[config.mk]
export PLATFORM = ihp-sg13g2
export DESIGN_NAME = moore_stream_ctrl
export DESIGN_NICKNAME = d
export VERILOG_FILES = /design/src/rtl/moore_stream_ctrl.sv
export SDC_FILE = /design/constraint.sdc
export NUM_CORES = 1
export LEC_CHECK = 0
export BUFFER_PORTS_ARGS = -buffer_cell sg13g2_buf_2
export CAP_MARGIN = 15
export CORE_MARGIN = 20
export CORE_UTILIZATION = 40
export CTS_CLUSTER_DIAMETER = 80
export DETAILED_ROUTE_END_ITERATION = 7
export GPL_ROUTABILITY_DRIVEN = 1
export PLACE_DENSITY_LB_ADDON = 0.25
export REMOVE_ABC_BUFFERS = 1
export SLEW_MARGIN = 20
export SYNTH_ARGS = -nofsm -noshare
export SYNTH_HDL_FRONTEND = slang
export SYNTH_SLANG_ARGS = --single-unit
export TNS_END_PERCENT = 1
[constraint.sdc]
create_clock -name clk -period 2.19 [get_ports clk]
set_input_delay 0.3285 -clock clk [delete_from_list [all_inputs] [get_ports clk]]
set_output_delay 0.3285 -clock clk [all_outputs]
set_load 0.01 [all_outputs]
[src/rtl/moore_stream_ctrl.sv]
// Sequencing controller for serial Moore sequence detectors.
// Captures a test word on start, clears the detector, shifts the word out
// MSB-first, counts cycles where the detector output is high (saturating),
// then pulses done for one cycle.
//
// state   | meaning
// --------+-----------------------------------------------------------
// S_IDLE  | waiting for start; hit_cnt holds the last result
// S_CLEAR | one-cycle synchronous clear to the detector, x_out = 0
// S_SHIFT | word shifted out MSB-first, one bit per cycle, det_in counted
// S_DRAIN | x_out = 0 for DRAIN cycles, det_in still counted
// S_DONE  | one-cycle done pulse
module moore_stream_ctrl #(
    parameter int WIDTH = 16,
    parameter int CNT_W = 5,
    parameter int DRAIN = 2
) (
    input  logic                           clk,
    input  logic                           rst,
    input  logic                           start,
    input  logic [WIDTH-1:0]               data_in,
    input  logic                           det_in,
    output logic                           x_out,
    output logic                           det_clr,
    output logic                           busy,
    output logic                           done,
    output logic [$clog2(WIDTH+1)-1:0]     bit_idx,
    output logic [CNT_W-1:0]               hit_cnt
);

    localparam int BW = $clog2(WIDTH + 1);

    localparam logic [2:0] S_IDLE  = 3'd0;
    localparam logic [2:0] S_CLEAR = 3'd1;
    localparam logic [2:0] S_SHIFT = 3'd2;
    localparam logic [2:0] S_DRAIN = 3'd3;
    localparam logic [2:0] S_DONE  = 3'd4;

    // Drain timer is a down-counter; it is loaded with DRAIN-1 while shifting
    // so that reaching zero marks the last drain cycle.
    localparam logic [2:0]    DRAIN_LOAD = 3'((DRAIN > 0) ? (DRAIN - 1) : 0);
    localparam logic [BW-1:0] LAST_BIT   = BW'(WIDTH - 1);

    logic [2:0]       state;
    logic [2:0]       state_nxt;
    logic [WIDTH-1:0] sreg;
    logic [2:0]       drain_cnt;
    logic             counting;

    // Next-state decode
    always_comb begin
        state_nxt = state;
        case (state)
            S_IDLE:  if (start) state_nxt = S_CLEAR;
            S_CLEAR: state_nxt = S_SHIFT;
            S_SHIFT: begin
                if (bit_idx == LAST_BIT)
                    state_nxt = (DRAIN == 0) ? S_DONE : S_DRAIN;
            end
            S_DRAIN: if (drain_cnt == 3'd0) state_nxt = S_DONE;
            S_DONE:  state_nxt = S_IDLE;
            default: state_nxt = S_IDLE;
        endcase
    end

    // State register
    always_ff @(posedge clk or posedge rst) begin
        if (rst)
            state <= S_IDLE;
        else
            state <= state_nxt;
    end

    // Shift register, bit index and drain timer
    always_ff @(posedge clk or posedge rst) begin
        if (rst) begin
            sreg      <= '0;
            bit_idx   <= '0;
            drain_cnt <= 3'd0;
        end else begin
            case (state)
                S_IDLE: begin
                    if (start) begin
                        sreg    <= data_in;
                        bit_idx <= '0;
                    end
                end
                S_SHIFT: begin
                    sreg      <= {sreg[WIDTH-2:0], 1'b0};
                    bit_idx   <= bit_idx + BW'(1);
                    drain_cnt <= DRAIN_LOAD;
                end
                S_DRAIN: begin
                    if (drain_cnt != 3'd0)
                        drain_cnt <= drain_cnt - 3'd1;
                end
                default: ;
            endcase
        end
    end

    assign counting = (state == S_SHIFT) || (state == S_DRAIN);

    // Saturating hit counter; every high cycle counts, so overlapping matches add up
    always_ff @(posedge clk or posedge rst) begin
        if (rst)
            hit_cnt <= '0;
        else if (state == S_IDLE && start)
            hit_cnt <= '0;
        else if (counting && det_in && (hit_cnt != {CNT_W{1'b1}}))
            hit_cnt <= hit_cnt + CNT_W'(1);
    end

    // Moore outputs decoded from the registered state
    assign x_out   = (state == S_SHIFT) && sreg[WIDTH-1];
    assign det_clr = (state == S_CLEAR);
    assign busy    = (state == S_CLEAR) || counting;
    assign done    = (state == S_DONE);

endmodule

==> flow_metrics.tcl, run 1 <==
set metrics [dict create \
    first_pass_iters 4 \
    grt_pass1_wl_um 10200 \
    cts_tree "done" \
    drc 0 \
    io-pin-count 34 \
    p_seq_frac 0.515 \
    finalSetupViolCount 0 \
    io_buffers 33 \
    synth_compound_area_frac 0.191 \
    rsz0062_at_grt "false" \
    worst_pin_slew_ps 250 \
    post_cts_resize_count 0 \
    clk_latency_ps 220 \
    r2r_slack_ps 950 \
    synth_comb_area_leader "simple AND/OR/NAND/NOR gates" \
    grt_overflow_total 0 \
    drv_fanout 0 \
    p_clk_frac 0.118 \
    switching_power_uw 749 \
    clkSinkCount 32 \
    root_buffer "buf_4" \
    r2r_start "state[1]" \
    relSlewSlack 0.900 \
    std_cell_rows 23 \
    track_usage 0.0519 \
    synth_xor_area_frac 0 \
    wl_um 6290 \
    critPathLaunch "state[1]" \
    crit_chain "buf_1 > buf_1 > and3_1 > buf_2" \
    arrival_ps 1020 \
    core-area_um2 8010 \
    setup_slack_ps 838 \
    cp_slowest_stage_delay_ps 200 \
    start_util 0.429 \
    critPathTopFamily "buffers and inverters" \
    cts_buffer_depth 2 \
    path_clk_slew_ps 40 \
    min_from "data_in[5]" \
    hold_ws_ps 277 \
    antenna_cells 0 \
    fmax_mhz 740 \
    h-tree-depth 3 \
    die_area_um2 17600 \
    syn_area_per_cell_um2 16.6 \
    start_kind "flop" \
    yosysSeqAreaShare 0.456 \
    setup.worst_path.class "reg -> out" \
    ant_nets 0 \
    cp.depth 4 \
    yosys_warnings 1 \
    hold_buffers 0 \
    cts_made_buffers 9 \
    status "finished clean" \
    crit_fanout 8 \
    path_buf_inv 3 \
    antenna_found_initial 0 \
    crit_top_cell "buf_1" \
    wl_metal2_um 3360 \
    first_iter_violations 50 \
    power_density_nw_per_um2 640 \
    nNetsFinal 279 \
    critPathSlowestCell "dfrbpq_1" \
    fin_crit_sh 0.617 \
    wl_metal4_um 26 \
    via_per_inst 6.28 \
    grt_max_degree 9 \
    period_needed_ps 1350 \
    post-route-util 0.475 \
    synthCells 207 \
    yosys.area_share.simple 0.252 \
    place.gp.congestion 0.500 \
    fin_setup_tns_ps 0 \
    max-vdd-ir-drop_uv 3420 \
    syn2layout_area_growth_pct 10.5 \
    layout_common_cells "a21oi_1 (34), buf_2 (33), dfrbpq_1 (32)" \
    worstSetupEndpointType "output port" \
    max_cap_viol_count 0 \
    finalClockSkew_ps 5.24 \
    die_h_um 133 \
    postCtsSetupBuffers 0 \
    hold_viol 0 \
    synth_cell_types 27 \
    hpwl_um 4710 \
    rr_worst_depth 6 \
    comb_power_share 0.367 \
    drive_gt1_frac 0.265 \
    tapCellCount 0 \
    dp_slack_ps 942 \
    required_ps 1860 \
    hold_path_class "in -> reg" \
    p_sw_frac 0.308 \
    wl_per_cell_um 24.5 \
    mostFrequentLayoutCell "a21oi_1" \
    p_int_uw 1680 \
    die_x_um 133 \
    power.total_uw 2430 \
    syn-cell-area_um2 3440 \
    hold_depth 3 \
    dr_total_vias 1615 \
    first_global_vias 1714 \
    wl_metal3_um 2900 \
    synth_seq_cells 32 \
    maxSlewViolCount 0 \
    synth_mux_area_frac 0.0105 \
    p_leak_uw 0.282 \
]
==> power by group through the flow <==
| stage | Combinational, uW | Clock, uW | Sequential [uW] |
|---|---|---|---|
| 5_1_grt | 998 | 322 | 1270 |
| 6_report | 893 | 288 | 1250 |
| 4_1_cts | 902 | 299 | 1250 |
| 3_5_place_dp | 898 | 0 | 1260 |
| 2_1_floorplan | 586 | 0 | 1270 |
| 3_3_place_gp | 891 | 0 | 1260 |
==> worst min-delay path, stage by stage <==
cell	delay, ps
buf_2	60
o21ai_1	40
a21oi_1	50
==> synthesized netlist by cell type <==
library cell | count | area [um2]
nor3_1 | 9 | 81.6
nor2_2 | 3 | 32.7
a21o_1 | 2 | 25.4
a21oi_2 | 8 | 116
and2_1 | 19 | 172
buf_4 | 2 | 29.0
dfrbpq_1 | 32 | 1570
a221oi_1 | 1 | 14.5
nor2b_2 | 2 | 25.4
mux2_1 | 2 | 36.3
nand3b_1 | 2 | 25.4
nand3_1 | 8 | 72.6
nand4_1 | 3 | 32.7
inv_1 | 13 | 70.8
buf_2 | 7 | 63.5
nand2b_1 | 2 | 18.1
a22oi_1 | 2 | 21.7
o21ai_1 | 19 | 172
and4_1 | 6 | 87.1
nand2_1 | 2 | 14.5
buf_8 | 6 | 142
nor3_2 | 13 | 212
or2_1 | 2 | 18.1
nor2_1 | 3 | 21.8
buf_1 | 1 | 7.26
a21oi_1 | 34 | 308
and3_1 | 4 | 50.8
==> layer usage <==
metal | vias up | part of all wire | global-route usage
Metal1 | 855 | - | -
Metal2 | 754 | 0.53 | 0.128
Metal3 | 6 | 0.46 | 0.0849
Metal4 | 0 | 0.0041 | 0
Metal5 | - | 0 | 0
==> state kept, by name, summed over array words and instances, names as in the netlist <==
name / flops
sreg: 16
hit_cnt: 5
state: 3
drain_cnt: 3
bit_idx: 5
==> path summary, 6_finish.rpt <==
check	endpoint
worst max-delay path	x_out
worst min-delay path	sreg[5]
worst max register to register	sreg[7]
worst min register to register	sreg[6]
max in group asynchronous	sreg[2]
min in group asynchronous	sreg[12]
==> logic make-up (layout without fill, tap and decap cells) <==
logic type	Yosys count	count (layout)
muxes	2	2
AOI/OAI and AO/OA	66	66
buffers and inverters	29	79
and+or+nand+nor	78	78
DFF	32	32
==> stage by stage <==
step	cells	instance area, um2
6_report	257	3800
5_1_grt	257	3800
4_1_cts	257	3800
3_5_place_dp	248	3670
3_3_place_gp	248	3670
2_1_floorplan	191	3200
==> final cells by class <==
class	instances	area, um2
multi-input cells	146	1560
repair buffers	57	474
inverters	13	70.8
flip-flops and latches	32	1570
clock buffers	9	131
fillers	481	4210
(Power assumes the default switching activity.)
==> run 2, diff against run 1 <==
Clock period 2.19 ns to 1.2 ns, I/O delays scaled along.
==> flow_metrics.tcl, run 2 (synthesis results as in run 1) <==
set metrics [dict create \
    status "finished clean" \
    first_pass_iters 4 \
    critPathSlowestCell "dfrbpq_1" \
    p_sw_frac 0.306 \
    fillers 488 \
    io_buffers 33 \
    cts_tree "done" \
    critPathTopFamily "flip-flops" \
    syn2layout_area_growth_pct 12.4 \
    p_seq_frac 0.513 \
    grt_overflow_total 0 \
    hold_viol 0 \
    first_global_vias 1689 \
    arrival_ps 910 \
    tapCellCount 0 \
    p_int_uw 3110 \
    via_per_inst 6.10 \
    critPathLaunch "state[2]" \
    regMostFlops "sreg" \
    crit_top_cell "buf_2" \
    hold_buffers 0 \
    dr_total_vias 1611 \
    power_density_nw_per_um2 1160 \
    period_needed_ps 1090 \
    min_from "data_in[6]" \
    setup.worst_path.class "reg -> out" \
    layout_common_cells "buf_2 (36), a21oi_1 (34), dfrbpq_1 (32)" \
    die_h_um 133 \
    ant_nets 0 \
    cts_made_buffers 9 \
    root_buffer "buf_4" \
    r2r_slack_ps 150 \
    first_iter_violations 60 \
    drc 0 \
    hpwl_um 4810 \
    p_clk_frac 0.115 \
    path_clk_slew_ps 40 \
    max-vdd-ir-drop_uv 9160 \
    crit_chain "nor2_2 > buf_2 > and3_1 > buf_2" \
    register_area_um2 1570 \
    drive_gt1_frac 0.273 \
    fin_crit_sh 0.907 \
    nNetsFinal 286 \
    io-pin-count 34 \
    core-area_um2 8010 \
    worstSetupEndpointType "output port" \
    start_kind "flop" \
    hold_path_class "in -> reg" \
    maxSlewViolCount 0 \
    fmax_mhz 919 \
    start_util 0.429 \
    hold_ws_ps 130 \
    switching_power_uw 1370 \
    antenna_cells 0 \
    crit_fanout 8 \
    cp_slowest_stage_delay_ps 230 \
    comb_power_share 0.372 \
    max_cap_viol_count 0 \
    path_buf_inv 2 \
    wl_um 6350 \
    finalClockSkew_ps 4.04 \
    clkSinkCount 32 \
    track_usage 0.0516 \
    mostFrequentLayoutCell "buf_2" \
    required_ps 1020 \
    die_x_um 133 \
    finalSetupViolCount 0 \
    clk_latency_ps 220 \
    fin_setup_tns_ps 0 \
    reg_top3 "sreg (16), bit_idx (5), hit_cnt (5)" \
    h-tree-depth 3 \
    relSlewSlack 0.903 \
    r2r_start "state[2]" \
    antenna_found_initial 0 \
    wl_per_cell_um 24.0 \
    multi_input_area_um2 1560 \
    cts_buffer_depth 2 \
    largest_register_ffs 16 \
    die_area_um2 17600 \
    place.gp.congestion 0.503 \
    worst_pin_slew_ps 244 \
    grt_max_degree 9 \
    grt_pass1_wl_um 10100 \
    rsz0062_at_grt "false" \
    std_cell_rows 23 \
    drv_fanout 0 \
    p_leak_uw 0.278 \
]
[run 2: per-stage QoR]
step                      utilization  instance area [um2]  setup WS, ps  total power (uW)  std cells
final                           0.483                 3870           112              4480        264
after global routing            0.483                 3870          34.7              4770        264
after CTS                       0.481                 3850          31.3              4520        262
after detailed placement        0.464                 3720           219              3980        253
after global placement          0.464                 3720           231              3950        253
after floorplan                     -                 3200          45.6              3390        191
[run 2: power groups by stage]
stage / logic (uW) / clock network [uW] / registers (uW)
floorplan: 1070 / 0 / 2320
global placement: 1640 / 0 / 2310
detailed placement: 1670 / 0 / 2310
CTS: 1680 / 534 / 2300
global route: 1870 / 568 / 2340
finish: 1670 / 515 / 2300
[run 2: worst min-delay path: stages]
cell     delay, ps
buf_2           60
o21ai_1         40
a21oi_1         50
[run 2: cell type report]
cell class,count,area share
Timing Repair Buffer,64,0.139
Multi-Input combinational cell,146,0.404
Clock buffer,9,0.0338
Inverter,13,0.0183
Sequential cell,32,0.405
[run 2: worst paths after layout]
check | to | depth (start not counted)
worst min-delay path | sreg[6] | 3
worst min register to register | sreg[7] | 2
max in group asynchronous | sreg[1] | 3
worst max register to register | bit_idx[2] | 5
min in group asynchronous | state[2] | 2
worst max-delay path | x_out | 4
[run 2: repair_timing]
item / CTS / global route
setup buffers: 0 / 2
pin swaps: 0 / 1
setup endpoints to repair: 1 / 2
resized for setup: 1 / 1
[run 2: layer usage]
metal	global-route usage	up-vias	wire, um
Metal1	-	873	-
Metal2	0.127	725	3310
Metal3	0.0847	13	2960
Metal4	0	0	79
Metal5	0	-	0
